[src/rtl/coasia_pkg.sv]
// Shared types for the coasia_if approval protocol.
//  approval_e        : verdict carried on the approval wire (2'd3 is never a verdict)
//  lang_cer_e        : language certificate class of an applicant
//  applicant_state_e : state encoding of the coasia_applicant FSM
package coasia_pkg;

    typedef enum logic [1:0] {
        UNKNOWN = 2'd0,
        ACCEPT  = 2'd1,
        REJECT  = 2'd2
    } approval_e;

    typedef enum logic [1:0] {
        NONE  = 2'd0,
        KIIP  = 2'd1,
        TOPIK = 2'd2,
        OTHER = 2'd3
    } lang_cer_e;

    typedef enum logic [2:0] {
        IDLE  = 3'd0,
        APPLY = 3'd1,
        WAIT  = 3'd2,
        RESP  = 3'd3,
        GAP   = 3'd4
    } applicant_state_e;

    // Only ACCEPT and REJECT end a WAIT; UNKNOWN and the unused code 3 do not.
    function automatic logic is_verdict(input logic [1:0] a);
        return (a == ACCEPT) || (a == REJECT);
    endfunction

endpackage

[src/rtl/coasia_applicant_timer.sv]
// WAIT-phase timeout timer for coasia_applicant.
//  clk     : clock
//  rst_n   : asynchronous active-low reset
//  clear   : synchronous clear to zero (wins over enable)
//  enable  : count one WAIT cycle without a verdict
//  expire  : counter has reached TIMEOUT_CYC-1
module coasia_applicant_timer #(
    parameter int TIMEOUT_CYC = 16
) (
    input  logic clk,
    input  logic rst_n,
    input  logic clear,
    input  logic enable,
    output logic expire
);

    localparam logic [7:0] LIMIT = 8'(TIMEOUT_CYC - 1);

    logic [7:0] count_reg;

    always_ff @(posedge clk or negedge rst_n) begin
        if (!rst_n) begin
            count_reg <= 8'd0;
        end else if (clear) begin
            count_reg <= 8'd0;
        end else if (enable) begin
            count_reg <= count_reg + 8'd1;
        end
    end

    assign expire = (count_reg == LIMIT);

endmodule

[src/rtl/coasia_applicant.sv]
// Initiator end of the coasia_if approval protocol.
// Takes one application on the req_* valid/ready port, presents it to the
// approval responder on kore_sub/lang_cer, and returns the verdict (or a
// timeout) on the rsp_* valid/ready port. One application outstanding.
//  clk, rst_n            : clock, asynchronous active-low reset
//  req_valid/req_ready   : request handshake (ready only in IDLE)
//  req_lang_cer          : lang_cer_e of the applicant
//  rsp_valid/rsp_ready   : response handshake
//  rsp_approval          : approval_e verdict (UNKNOWN on timeout)
//  rsp_timeout           : no verdict within TIMEOUT_CYC WAIT cycles
//  kore_sub, lang_cer    : to responder
//  approval              : from responder
//  busy                  : FSM not in IDLE
//  accept_cnt/reject_cnt/timeout_cnt : saturating statistics, present only
//                          when COASIA_APPLICANT_STATS_EN is defined
module coasia_applicant
    import coasia_pkg::*;
#(
    parameter int TIMEOUT_CYC = 16
`ifdef COASIA_APPLICANT_STATS_EN
    ,
    parameter int CNT_W = 16
`endif
) (
    input  logic       clk,
    input  logic       rst_n,
    input  logic       req_valid,
    output logic       req_ready,
    input  logic [1:0] req_lang_cer,
    output logic       rsp_valid,
    input  logic       rsp_ready,
    output logic [1:0] rsp_approval,
    output logic       rsp_timeout,
    output logic       kore_sub,
    output logic [1:0] lang_cer,
    input  logic [1:0] approval,
    output logic       busy
`ifdef COASIA_APPLICANT_STATS_EN
    ,
    output logic [CNT_W-1:0] accept_cnt,
    output logic [CNT_W-1:0] reject_cnt,
    output logic [CNT_W-1:0] timeout_cnt
`endif
);

    applicant_state_e state_reg, state_next;

    logic       req_ready_reg, req_ready_next;
    logic       busy_reg, busy_next;
    logic       kore_sub_reg, kore_sub_next;
    logic [1:0] lang_cer_reg, lang_cer_next;
    logic       rsp_valid_reg, rsp_valid_next;
    logic [1:0] rsp_approval_reg, rsp_approval_next;
    logic       rsp_timeout_reg, rsp_timeout_next;

    logic timer_clear;
    logic timer_enable;
    logic timer_expire;

    coasia_applicant_timer #(
        .TIMEOUT_CYC(TIMEOUT_CYC)
    ) u_timer (
        .clk    (clk),
        .rst_n  (rst_n),
        .clear  (timer_clear),
        .enable (timer_enable),
        .expire (timer_expire)
    );

    always_comb begin
        state_next        = state_reg;
        kore_sub_next     = kore_sub_reg;
        lang_cer_next     = lang_cer_reg;
        rsp_valid_next    = rsp_valid_reg;
        rsp_approval_next = rsp_approval_reg;
        rsp_timeout_next  = rsp_timeout_reg;
        timer_clear       = 1'b0;
        timer_enable      = 1'b0;

        case (state_reg)
            IDLE: begin
                if (req_valid && req_ready_reg) begin
                    lang_cer_next = req_lang_cer;
                    kore_sub_next = 1'b1;
                    state_next    = APPLY;
                end
            end
            APPLY: begin
                kore_sub_next = 1'b1;
                timer_clear   = 1'b1;
                state_next    = WAIT;
            end
            WAIT: begin
                // A verdict arriving on the expiry cycle still counts as a verdict.
                if (is_verdict(approval)) begin
                    rsp_approval_next = approval;
                    rsp_timeout_next  = 1'b0;
                    rsp_valid_next    = 1'b1;
                    kore_sub_next     = 1'b0;
                    state_next        = RESP;
                end else if (timer_expire) begin
                    rsp_approval_next = UNKNOWN;
                    rsp_timeout_next  = 1'b1;
                    rsp_valid_next    = 1'b1;
                    kore_sub_next     = 1'b0;
                    state_next        = RESP;
                end else begin
                    timer_enable = 1'b1;
                end
            end
            RESP: begin
                if (rsp_valid_reg && rsp_ready) begin
                    rsp_valid_next = 1'b0;
                    lang_cer_next  = NONE;
                    state_next     = GAP;
                end
            end
            GAP: begin
                // Hold off the next application until the responder has
                // dropped its previous verdict, so WAIT never sees it.
                kore_sub_next = 1'b0;
                lang_cer_next = NONE;
                if (approval == UNKNOWN) begin
                    state_next = IDLE;
                end
            end
            default: begin
                state_next = IDLE;
            end
        endcase

        // Handshake/status flags are registered from the next state so they
        // line up with the state they describe.
        req_ready_next = (state_next == IDLE);
        busy_next      = (state_next != IDLE);
    end

    always_ff @(posedge clk or negedge rst_n) begin
        if (!rst_n) begin
            state_reg        <= IDLE;
            req_ready_reg    <= 1'b0;
            busy_reg         <= 1'b0;
            kore_sub_reg     <= 1'b0;
            lang_cer_reg     <= NONE;
            rsp_valid_reg    <= 1'b0;
            rsp_approval_reg <= UNKNOWN;
            rsp_timeout_reg  <= 1'b0;
        end else begin
            state_reg        <= state_next;
            req_ready_reg    <= req_ready_next;
            busy_reg         <= busy_next;
            kore_sub_reg     <= kore_sub_next;
            lang_cer_reg     <= lang_cer_next;
            rsp_valid_reg    <= rsp_valid_next;
            rsp_approval_reg <= rsp_approval_next;
            rsp_timeout_reg  <= rsp_timeout_next;
        end
    end

    assign req_ready    = req_ready_reg;
    assign busy         = busy_reg;
    assign kore_sub     = kore_sub_reg;
    assign lang_cer     = lang_cer_reg;
    assign rsp_valid    = rsp_valid_reg;
    assign rsp_approval = rsp_approval_reg;
    assign rsp_timeout  = rsp_timeout_reg;

`ifdef COASIA_APPLICANT_STATS_EN
    logic [CNT_W-1:0] accept_cnt_reg, reject_cnt_reg, timeout_cnt_reg;
    logic             rsp_fire;

    assign rsp_fire = (state_reg == RESP) && rsp_valid_reg && rsp_ready;

    always_ff @(posedge clk or negedge rst_n) begin
        if (!rst_n) begin
            accept_cnt_reg  <= '0;
            reject_cnt_reg  <= '0;
            timeout_cnt_reg <= '0;
        end else if (rsp_fire) begin
            if (rsp_timeout_reg) begin
                if (timeout_cnt_reg != '1) timeout_cnt_reg <= timeout_cnt_reg + 1'b1;
            end else if (rsp_approval_reg == ACCEPT) begin
                if (accept_cnt_reg != '1) accept_cnt_reg <= accept_cnt_reg + 1'b1;
            end else if (rsp_approval_reg == REJECT) begin
                if (reject_cnt_reg != '1) reject_cnt_reg <= reject_cnt_reg + 1'b1;
            end
        end
    end

    assign accept_cnt  = accept_cnt_reg;
    assign reject_cnt  = reject_cnt_reg;
    assign timeout_cnt = timeout_cnt_reg;
`endif

endmodule

[config.mk]
export PLATFORM = asap7
export DESIGN_NAME = coasia_applicant
export DESIGN_NICKNAME = d
export VERILOG_FILES = /design/src/rtl/coasia_pkg.sv /design/src/rtl/coasia_applicant_timer.sv /design/src/rtl/coasia_applicant.sv
export SDC_FILE = /design/constraint.sdc
export NUM_CORES = 1
export LEC_CHECK = 0
export ABC_AREA = 1
export BUFFER_PORTS_ARGS = -buffer_cell BUFx2_ASAP7_75t_R
export CAP_MARGIN = 10
export CORE_ASPECT_RATIO = 1.1
export CORE_MARGIN = 2.5
export CORE_UTILIZATION = 55
export CORNER = TC
export DETAILED_ROUTE_END_ITERATION = 8
export PLACE_DENSITY = 0.77
export SYNTH_ARGS = -nofsm -noshare
export SYNTH_HDL_FRONTEND = slang
export SYNTH_HIERARCHICAL = 1
export SYNTH_MINIMUM_KEEP_SIZE = 0
export SYNTH_SLANG_ARGS = --single-unit
export TNS_END_PERCENT = 1
[constraint.sdc]
# times in ps, capacitances in fF
create_clock -name clk -period 440 [get_ports clk]
set_input_delay 44 -clock clk [delete_from_list [all_inputs] [get_ports clk]]
set_output_delay 44 -clock clk [all_outputs]
set_load 2 [all_outputs]
==> out/results.txt, run 1 <==
The finished layout holds 214 standard cells, fillers aside. The via density per instance was 5.36. The worst setup path is captured at a flop. The data required time at the worst endpoint came out at 470 ps. Walking the worst path, the cells encountered are NAND3x2 -> NOR3x1 -> INVx1 -> NAND2x2 -> NAND3x2 -> NOR3x1 -> NOR2x2. The clock-pin slew on the worst setup and hold paths is 34 ps, and the maximum number of pins on one net before global-route repair is 21.

For this run, the share of the core covered by cells in the final layout is 67.7%. From bottom edge to top edge, the die measures 11.4 um. Summed over all cells, the static leakage comes to 0.0145 uW. Ranked by total cell area, the synthesized netlist is headed by DFFASRHQNx1, OAI21x1, NOR2x2. Counting the buffers created by CTS gives 3. The portion of the post-synthesis area used by sequential elements is 37.2%, and the DRC violation count after routing is 0. The commonest cells after synthesis are DFFASRHQNx1, INVx1, NAND2x1, OAI21x1, NOR2x2.

The most used flip-flop cell after synthesis is DFFASRHQNx1. The number of setup buffers added after CTS is 0. DFFASRHQNx1 is the most common cell in the netlist. The register with the most flip-flops in the layout has 8 of them.

For the max-slew violation total from the final report, the log shows 0. After synthesis, the netlist uses 31 different library cells. The share of flip-flops with an asynchronous set or reset after synthesis was 100%; the largest incremental delay on the critical path was 113 ps. The weighted congestion at the end of routability-driven global placement was 0.495.

The tools report the root cell of the clock tree as BUFx2. Summing over every cut layer, the via total after detailed routing is 1148. Number of buffer and inverter instances along the worst setup path: 1.

The quantity of hold-fixing buffers added after cts is 0, and the detail-routed net length per standard cell is 1.38 um. IR analysis of the VDD net gives a maximum drop of 0.00641 V. The first-pass GRT wire length is 495 um. After synthesis, the largest area contributor takes up 37.2% of total cell area. Max-cap violations in this run came to 0. Setup violations remaining at the end of the flow were counted as 0. The worst setup path is launched from a flop. In this run the standard cell core region covers 34.0 um2. The total routed wirelength is 296 um, and the placed wire-length estimate after detailed placement is 253 um. The number of antenna diodes in the final layout is 0. The post-synthesis cell type with the largest combined area was DFFASRHQNx1. The count of nets left with antenna violations once routing finished came out at 0. The final period demand of the worst path works out to 325 ps.

At the pin with the least slew margin, the transition time is 127 ps. After synthesis the netlist holds a flip-flop and latch count of 20. The violation count after the first detailed-routing iteration was 4. Setup repair after global routing left no endpoint under its margin.

The number of levels the H-tree was split into came out at 1. The post-route clock period utilization was 73.9%; the area added between synthesis and finish was 12.8%. The die span in x was 10.8 um.

After detailed placement, the design holds a cell count of 211. The filler cells instantiated in the layout total 182. The slowest library cell on the worst path is DFFASRHQNx1. In this run the core area contains 22 standard-cell rows. The total area of multi-input combinational cells was 10.3 um2; the number of nets in the finished design was 180. Before antenna repair, the detailed router went through 2 iterations. Global routing finished with a remaining overflow of 0. Critical path class: reg2reg. The cell area after synthesis was 20.4 um2. The via count of the first global-routing pass was 1062; the share of post-route cells with drive strength above 1 was 34.1%.

The count of final hold-check violations came out at 0. The worst min-delay path category is in2async. After clock tree synthesis, the repair step resized 0 gates. The clock net in this run drives a total of 20 sinks. Dividing the synthesized area by the synthesized cell count gives 0.150 um2. The worst slew slack as a fraction of its limit was 60.4%; the highest achievable clock rate was 3080 MHz.

The Yosys step of the flow raised 33 warnings. The kind of cell with the highest combined delay along the critical path is simple AND/OR/NAND/NOR gates. Registers take 7.58 um2.

TritonCTS built the clock tree. Between clock sinks in the finished design, the worst skew comes to 4.28 ps. The initial utilization of the core area, before any placement, comes to 60.0%.

For the maximum count of clock buffers along a single path, the log shows 2. The die area is 123 um2. The run finished with clean final reports. For the setup TNS after final layout, the log shows 0 ps.

In this run the worst path has a maximum fanout of 8. For the all-layer global routing usage, the log shows 3.19%. The later-pin clock latency in the skew report came out at 46 ps. For this design the top-level I/O count stands at 17. The count of buffers added on input and output ports is 16. Dividing total power by cell area gives a power density of 13100 nW/um2. The critical path data arrival time was 355 ps; the gate count after technology mapping was 136. The total power consumption of the routed design came out at 301 uW.
## cell usage in the layout (no fill, tap or decap), drive strengths merged, types with 2 or more instances in the layout
| cell type | instances |
|---|---|
| AND2 | 2 |
| AND3 | 5 |
| AO21 | 4 |
| AOI21 | 2 |
| BUF | 19 |
| DFFASRHQN | 20 |
| INV | 28 |
| NAND2 | 21 |
| NAND3 | 5 |
| NOR2 | 15 |
| NOR3 | 4 |
| OA21 | 3 |
| OAI21 | 13 |
| OR3 | 4 |
| TIEHI | 20 |
## where the power goes
group	internal (uW)	switching (uW)	leakage (uW)	total [uW]
Clock	7.15	15.7	0.000205	22.9
Sequential	74.2	26.8	0.00325	101
Combinational	68.5	109	0.0110	178
Total	150	152	0.0145	301
## worst register-to-register path, stage delays in order (launching register included)
cell	delay (ps)
DFFASRHQNx1	113
NAND3x2	54
NOR3x1	30
INVx1	22
NAND2x2	22
NAND3x2	29
NOR3x1	25
NOR2x2	13
## stage by stage
stage,area [um2],hold WS (ps),worst slack [ps]
floorplan,21.2,22.8,154
global placement,22.8,56.6,130
detailed placement,22.8,57.2,123
CTS,23.0,2.63,116
global route,23.0,2.15,103
finish,23.0,2.00,115
## routing by layer
metal,vias to the layer above,track usage (%),wire (um)
M2,636,7.00,121
M5,0,1.43,11
M6,0,0,0
M3,36,5.63,136
M1,466,-,-
M4,10,1.65,27
M7,-,0,0
## logic make-up (layout without fill, tap and decap cells)
logic type / Yosys count / in the layout / synth area share (%)
other: 2 / 20 / 0.429
buffers and inverters: 31 / 47 / 11.9
XOR/XNOR: 1 / 1 / 0.786
AO/OA/AOI/OAI: 24 / 24 / 13.3
flip-flops: 20 / 20 / 37.2
AND/OR/NAND/NOR: 57 / 57 / 35.7
adder cells (fa/ha/maj): 1 / 1 / 0.715
## path summary, 6_finish.rpt
kind | from | to | slack (ps) | cells after the start
worst max-delay path | state_reg[0] | u_timer/count_reg[6] | 115 | 7
worst min-delay path | rst_n | lang_cer[0] | 2 | 1
worst max register to register | state_reg[0] | u_timer/count_reg[6] | 115 | 7
worst min register to register | rsp_approval[0] | rsp_approval[0] | 55 | 1
max in group asynchronous | rst_n | u_timer/count_reg[4] | 414 | 1
min in group clk | approval[0] | rsp_approval[1] | 20 | 3
## final cells by class
type	instances	area share [%]
multi-input cells	83	44.8
flip-flops and latches	20	33.0
inverters	28	6.84
well taps	44	5.58
repair buffers	16	5.07
tie cells	20	3.80
clock buffers	3	0.951
Power figures use the tool's default switching activity.
==> run 2, diff against run 1 <==
ABC_AREA = 0   (was 1)
PLACE_DENSITY = 0.78   (was 0.77)
clock period = 300 ps   (was 440 ps; I/O delays follow)
==> run 2 against run 1 <==
The flow now finishes with violations (setup timing). Clock-buffer cell count is 1 higher. Register-to-register slack got worse by 130 ps. Maximum frequency up 4.8%. Hold slack worse by 0.088 ps. Clock power up 99%. Non-clock buffer count is 14 higher. Global-route usage rose by 0.24 points. Critical path type unchanged. Critical endpoint is now u_timer/count_reg[3].
==> out/results.txt, run 2 <==
The clock network is responsible for 11.8% of the overall power. The starting utilization of the core area was 58.8%. The logs give 0.0143 uW for the leakage power and 0.509 for the weighted congestion at the end of routability-driven global placement. During placement, the flow inserted port buffers numbering 16. The library cell used most frequently in the layout, excluding fill and tap cells, is BUFx2. Ranked by total cell area, the synthesized netlist is headed by DFFASRHQNx1, NAND2x1, INVx1. For this run, the number of Yosys warnings is 33.

The count of final hold-check violations is 0, and the smallest hold slack is 1.91 ps. The later pin in the worst-skew pair is clocked with a latency of 47 ps. For this run the aggregate overflow at the end of global routing stands at 0. The tree is rooted in a BUFx2.

Of the total power, the share spent switching nets is 39.7%. The checks that failed: setup timing. The logs give 159 for the filler cell count in the final layout and 20 for the site row count.

The number of nets with antenna violations after detailed routing came out at 0. Counting every sink on the clock net gives 20. The netlist uses 29 different library cells. After detailed routing, the number of remaining DRC violations is 0. The register with the most flip-flops in the layout has 8 of them. At the worst endpoint, the required time is 343 ps. The total via count in the routed design was 1147; the share of total power in combinational logic was 55.9%. The worst min-delay path category is in2async. For this design the ratio of total power to cell area is 18700 nW/um2. In this run, CTS created clock tree buffers numbering 3.

The detail-routed net length per standard cell came out at 1.50 um. The I/O pin count was 17; the placed wire-length estimate after detailed placement was 247 um. Setup repair after global routing could not meet its margin everywhere. The final period demand of the worst path works out to 310 ps. The synthesized design contains 20 register bits. Critical path startpoint category: a flop.

The maximum clock skew at final layout is 4.28 ps, and the slew at the pin with the worst max-slew slack is 86.1 ps. The via count of the first global-routing pass is 1088, and the gate count after technology mapping is 111. The highest achievable clock rate was 3220 MHz.

After the last flow step, the layout net total stands at 169. The run finished, with violations left. The repair_antennas step left the layout with diodes totalling 0. Sequential cells burn 32.3% of the power.

The worst IR drop on VDD is 0.00954 V. For this design, the slowest cell found on the critical path is DFFASRHQNx1. The area added between synthesis and finish is 27.5%. The first global-routing pass estimated 479 um of wire. For the placeable core area, the log shows 27.4 um2. Of the available clock period, the critical path in the final layout requires 103%.

From left edge to right edge, the die measures 10.2 um. The run gives -10.3 ps as the worst setup slack after layout. The logs give 0 for the max-slew violation total from the final report and 0 for the count of maximum capacitance violations. Wires add up to 300 um. In the layout the commonest cells are BUFx2, DFFASRHQNx1, TIEHIx1, INVx1, BUFx3. The dominant cell by count in the synthesized netlist is DFFASRHQNx1.

TritonCTS built the clock tree. The share of post-route cells with drive strength above 1 is 31.9%. The internal power of the cells totals 232 uW. For the first-pass iteration count of the detailed router, the log shows 3. Most common flop cell mapped by yosys: DFFASRHQNx1. The endpoint class of the critical path was a flop.

The floorplan step defined a die boundary enclosing 109 um2. For the maximum number of pins on one net before global-route repair, the log shows 21. Measured against its own limit, the worst slew margin works out to 73.1%.

Sequential cells were found to cover 47.0% of the synthesized design area. Walking the worst path, the cells encountered are OR4x1 -> INVx1 -> AND5x1 -> OR2x2 -> NOR2x1 -> INVx1 -> OR4x1 -> NAND2x1 -> OA211x2. Via density per instance: 5.74. The worst setup path is of the reg2reg kind. Counting instances in the post-synthesis netlist gives the leading cell types as DFFASRHQNx1, INVx1, NAND2x1. The critical path data arrival time was 353 ps. The biggest area contributor in the post-synthesis netlist is DFFASRHQNx1. Of the post-synthesis cell area, the dominant cell type holds 47.0%. The switching component of the power was 153 uW; the per-instance average area after synthesis was 0.145 um2. The number of levels the H-tree was split into is 1. Of all nets on the critical path, the largest fanout is 5. The share of flip-flops with an asynchronous set or reset after synthesis is 100%. The clock passes through at most 2 buffers. The all-layer global routing usage was 3.43%. For the post-layout instance area, the log shows 20.6 um2. In this design, the stage delay of the slowest critical-path cell is 69 ps. The first routing iteration left 15 violations. The floorplan step set the die height to 10.7 um. The final setup violation count is 5, and the clock-pin slew on the worst setup and hold paths is 35 ps. Area of placed instances: 19.9 um2. The cell area after synthesis is 16.1 um2.
## run 2: cell count changes after synthesis, sizes merged, moves of 4 or more
cell / previous run / this run
NOR2: 15 / 3
NAND2: 21 / 10
INV: 28 / 18
OAI21: 13 / 3
NAND3: 5 / 0
AND5: 0 / 4
## run 2: cell families after synthesis
| logic type | count (synthesis) | synth area share [%] |
|---|---|---|
| buffers and inverters | 21 | 6.96 |
| AO/OA/AOI/OAI | 22 | 16.1 |
| XOR/XNOR | 4 | 3.98 |
| flip-flops | 20 | 47.0 |
| AND/OR/NAND/NOR | 42 | 25.4 |
| other | 2 | 0.542 |
## run 2: worst max-delay path, delay by kind of cell (launching register included)
kind	cells	cell delay (ps)
and+or+nand+nor	6	165
buffers and inverters	2	37
DFF	1	69
AOI/OAI and AO/OA	1	35
## run 2: layout make-up
cell class | count | area, um2 | share of cell area (%)
tie | 20 | 0.875 | 4.26
sequential | 20 | 7.58 | 36.9
tap | 40 | 1.17 | 5.67
inverter | 18 | 0.787 | 3.83
multi-input combinational | 68 | 7.33 | 35.7
clock buffer | 4 | 0.394 | 1.91
timing repair buffer | 30 | 2.42 | 11.8
## run 2: final timing paths
check / startpoint / endpoint / slack (ps) / cells after the start
setup / recovery: u_timer/count_reg[0] / u_timer/count_reg[3] / -10 / 9
hold / removal: rst_n / lang_cer[1] / 2 / 2
setup reg to reg: u_timer/count_reg[0] / u_timer/count_reg[3] / -10 / 9
hold reg to reg: rsp_timeout / rsp_timeout / 59 / 1
max in group asynchronous: rst_n / state_reg[2] / 272 / 2
min in group clk: approval[0] / rsp_approval[1] / 9 / 3
## run 2: per-stage QoR
step,power [uW],cells,setup TNS [ps],utilization (%),setup WS (ps)
finish,384,200,-35.4,75.0,-10.3
global route,399,200,-95.5,75.0,-18.8
CTS,382,200,-26.4,74.8,-8.56
detailed placement,334,193,-4.69,72.5,-1.76
global placement,330,193,0,72.5,0.168
floorplan,281,129,-290,-,-45.4
## run 2: timing repair
item / in CTS / in global routing
hold buffers: 2 / 0
gates resized for setup: 0 / 1
setup endpoints to repair: 4 / 8
endpoints found under the hold margin: 21 / 0
setup buffers: 1 / 0
gates cloned: 0 / 0
pin swaps: 3 / 3
## run 2: per-layer routing
layer / up-vias / track usage (%) / wire length, um
M1: 456 / - / -
M2: 619 / 6.06 / 95
M4: 16 / 1.71 / 26
M7: - / 0 / 0
M3: 56 / 7.49 / 164
M5: 0 / 1.40 / 13
M6: 0 / 0 / 0
## run 2: power by group through the flow
stage	logic [uW]	registers, uW	clock network [uW]
floorplan	152	129	0
global placement	204	126	0
detailed placement	208	127	0
CTS	213	124	45.6
global route	225	126	47.8
finish	215	124	45.5
==> run 3, diff against run 2 <==
TNS_END_PERCENT = not set   (was 1)
==> run 3 against run 2 <==
The flow still finishes with violations (setup timing). Critical endpoint is now u_timer/count_reg[6]. Largest cell class unchanged. Non-clock buffer count grew 1. Cell count grew 0.50%. Utilization grew 0.11 points. Sequential power is essentially flat. Cell area grew 0.14%. Wire length grew 3.3%. First-iteration DRC count grew 150%. Sequential cell count is the same. Total power grew 0.70%.
==> out/results.txt, run 3 (same netlist as run 2, synthesis figures left out) <==
The run finished, with violations left. The final reports fail on setup timing. The final route contains 1200 vias.

In the final design database the tool counted 170 nets. For this block, the initial DRC count from the detailed router was 37. The data required time at the worst endpoint was 333 ps. The number of placed instances, taps included, is 193. After routing the design area is 20.6 um2. The top cell types in the final layout, fill and taps aside, are BUFx2, DFFASRHQNx1, TIEHIx1, INVx1, BUFx3. The run gives 0.0143 uW as the leakage power.

The worst min-delay path category was in2async. The post-route clock period utilization works out to 103%. By startpoint and endpoint, the worst setup path is classified as reg2reg. Along the worst path, the maximum fanout reaches 4.

The logs give 0 for the number of nets with antenna violations after detailed routing and 19.9 um2 for the area of placed instances. The tools report the count of final hold-check violations as 0. Via density per instance: 5.97. The run gives 20 as the clock sink count.

The number of antenna diodes in the final layout is 0. The area added between synthesis and finish is 27.7%. The die height was 10.7 um; the total global routing overflow was 0. The die span in x is 10.2 um.

For the weighted congestion at the end of routability-driven global placement, the log shows 0.514. STA classifies the critical path startpoint as a flop. Entering global routing, the biggest net connects 21 pins.

The run gives 27.4 um2 as the placeable core area. Max-cap violations in this run came to 0. Headroom to the max-slew limit came out at 73.1%.

Wires add up to 310 um. Final hold analysis gives a worst-case slack of 0.647 ps. The post-route netlist has 32.3% of its cells at a drive strength greater than 1. The worst path needs 308 ps of the cycle, external delays included. TritonCTS built the clock tree. Dividing the detail-routed wire length by the instance count gives 1.54 um. The worst setup slack after layout is -8.29 ps, and the slew at the pin with the worst max-slew slack is 86.2 ps. The DRC violation count after routing was 0; the clock-pin slew on the worst setup and hold paths was 35 ps. Across all register-to-register paths, the minimum setup slack is -8 ps. The run gives 58.8% as the starting utilization of the core area. The first-pass GRT wire length was 507 um. Number of levels the H-tree was split into: 1.

Dividing total power by cell area gives a power density of 18800 nW/um2. The count of buffers from port buffering was 16; the later-pin clock latency in the skew report was 48 ps. On the final layout, the worst clock skew is 3.90 ps. The highest achievable clock rate is 3240 MHz, and the total clock buffers created by CTS is 3. STA classifies the critical path endpoint as a flop. Excluding fillers, the count of instances in the completed layout stands at 201. Pin placement for this block handled 17 I/O pins. The tools report the root cell of the clock tree as BUFx2. Setup repair after global routing could not meet its margin everywhere. The total power consumption of the routed design was 387 uW.

The max-slew violation total from the final report came out at 0. Across the VDD grid, the largest voltage drop is 0.0118 V. No sink is reached through more buffers than the 2 on the longest clock path. Across every metal layer, demand over resource in global routing totals 3.64%.

Once detailed placement completed, the half-perimeter wirelength came to 256 um. STA puts the critical path data arrival time at 341 ps. The register with the most flip-flops in the layout has 8 of them.

The tools report the die area as 109 um2. Setup violations remaining at the end of the flow were counted as 4. For this run, the detailed router's first-pass iteration total came to 3.

The site row count came out at 20. The via count of the first global-routing pass was 1148. Most common library cell in the layout ignoring fill and taps: BUFx2.
run 3: cell count changes in the layout (fill, tap and decap cells not counted), sizes merged:
cell,before,now
BUF,34,35
run 3: repair_timing:
item / 4_1_cts / 5_1_grt
gates resized for setup: 1 / 0
hold buffers: 2 / 0
setup endpoints to repair: 5 / 9
endpoints found under the hold margin: 21 / 0
cloned: 0 / 0
setup buffers: 2 / 1
pin swaps: 6 / 8
run 3: where the power goes:
part	switching (uW)	total [uW]	internal [uW]	leakage, uW
Clock	24.8	46.3	21.5	0.000443
Sequential	17.7	124	106	0.00326
Combinational	112	216	104	0.0106
run 3: worst max-delay path, stage by stage, from the launching register on:
cell,delay [ps]
DFFASRHQNx1,68
OR4x1,44
INVx1,11
AND5x1,41
OR2x2,25
NOR2x1,14
NOR2x1,22
OR4x1,26
XOR2x2,23
AND2x2,19
run 3: stage by stage:
step | utilization [%] | TNS (ps) | setup WS [ps]
after floorplan | - | -290 | -45.4
after global routing | 75.1 | -69.8 | -15.2
final | 75.1 | -21.4 | -8.29
after detailed placement | 72.5 | -13.8 | -5.94
after CTS | 75.2 | -21.0 | -7.84
after global placement | 72.5 | 0 | 0.180
run 3: worst paths after layout:
check,end,start,cells past startpoint
setup / recovery,u_timer/count_reg[6],u_timer/count_reg[1],9
hold / removal,lang_cer[1],rst_n,2
setup reg to reg,u_timer/count_reg[6],u_timer/count_reg[1],9
hold reg to reg,rsp_timeout,rsp_timeout,1
max in group asynchronous,rsp_timeout,rst_n,2
min in group clk,rsp_approval[1],approval[0],3
run 3: area by class of cell:
class	instances	area (um2)
Sequential cell	20	7.58
Multi-Input combinational cell	68	7.33
Fill cell	156	6.82
Timing Repair Buffer	31	2.45
Tap cell	40	1.17
Tie cell	20	0.875
Inverter	18	0.787
Clock buffer	4	0.394
run 3: routing by layer:
metal | vias to the layer above | routed length [um] | track usage (%)
M1 | 458 | - | -
M2 | 661 | 96 | 6.53
M3 | 66 | 173 | 8.03
M4 | 15 | 27 | 1.63
M5 | 0 | 13 | 1.40
M6 | 0 | 0 | 0
M7 | - | 0 | 0
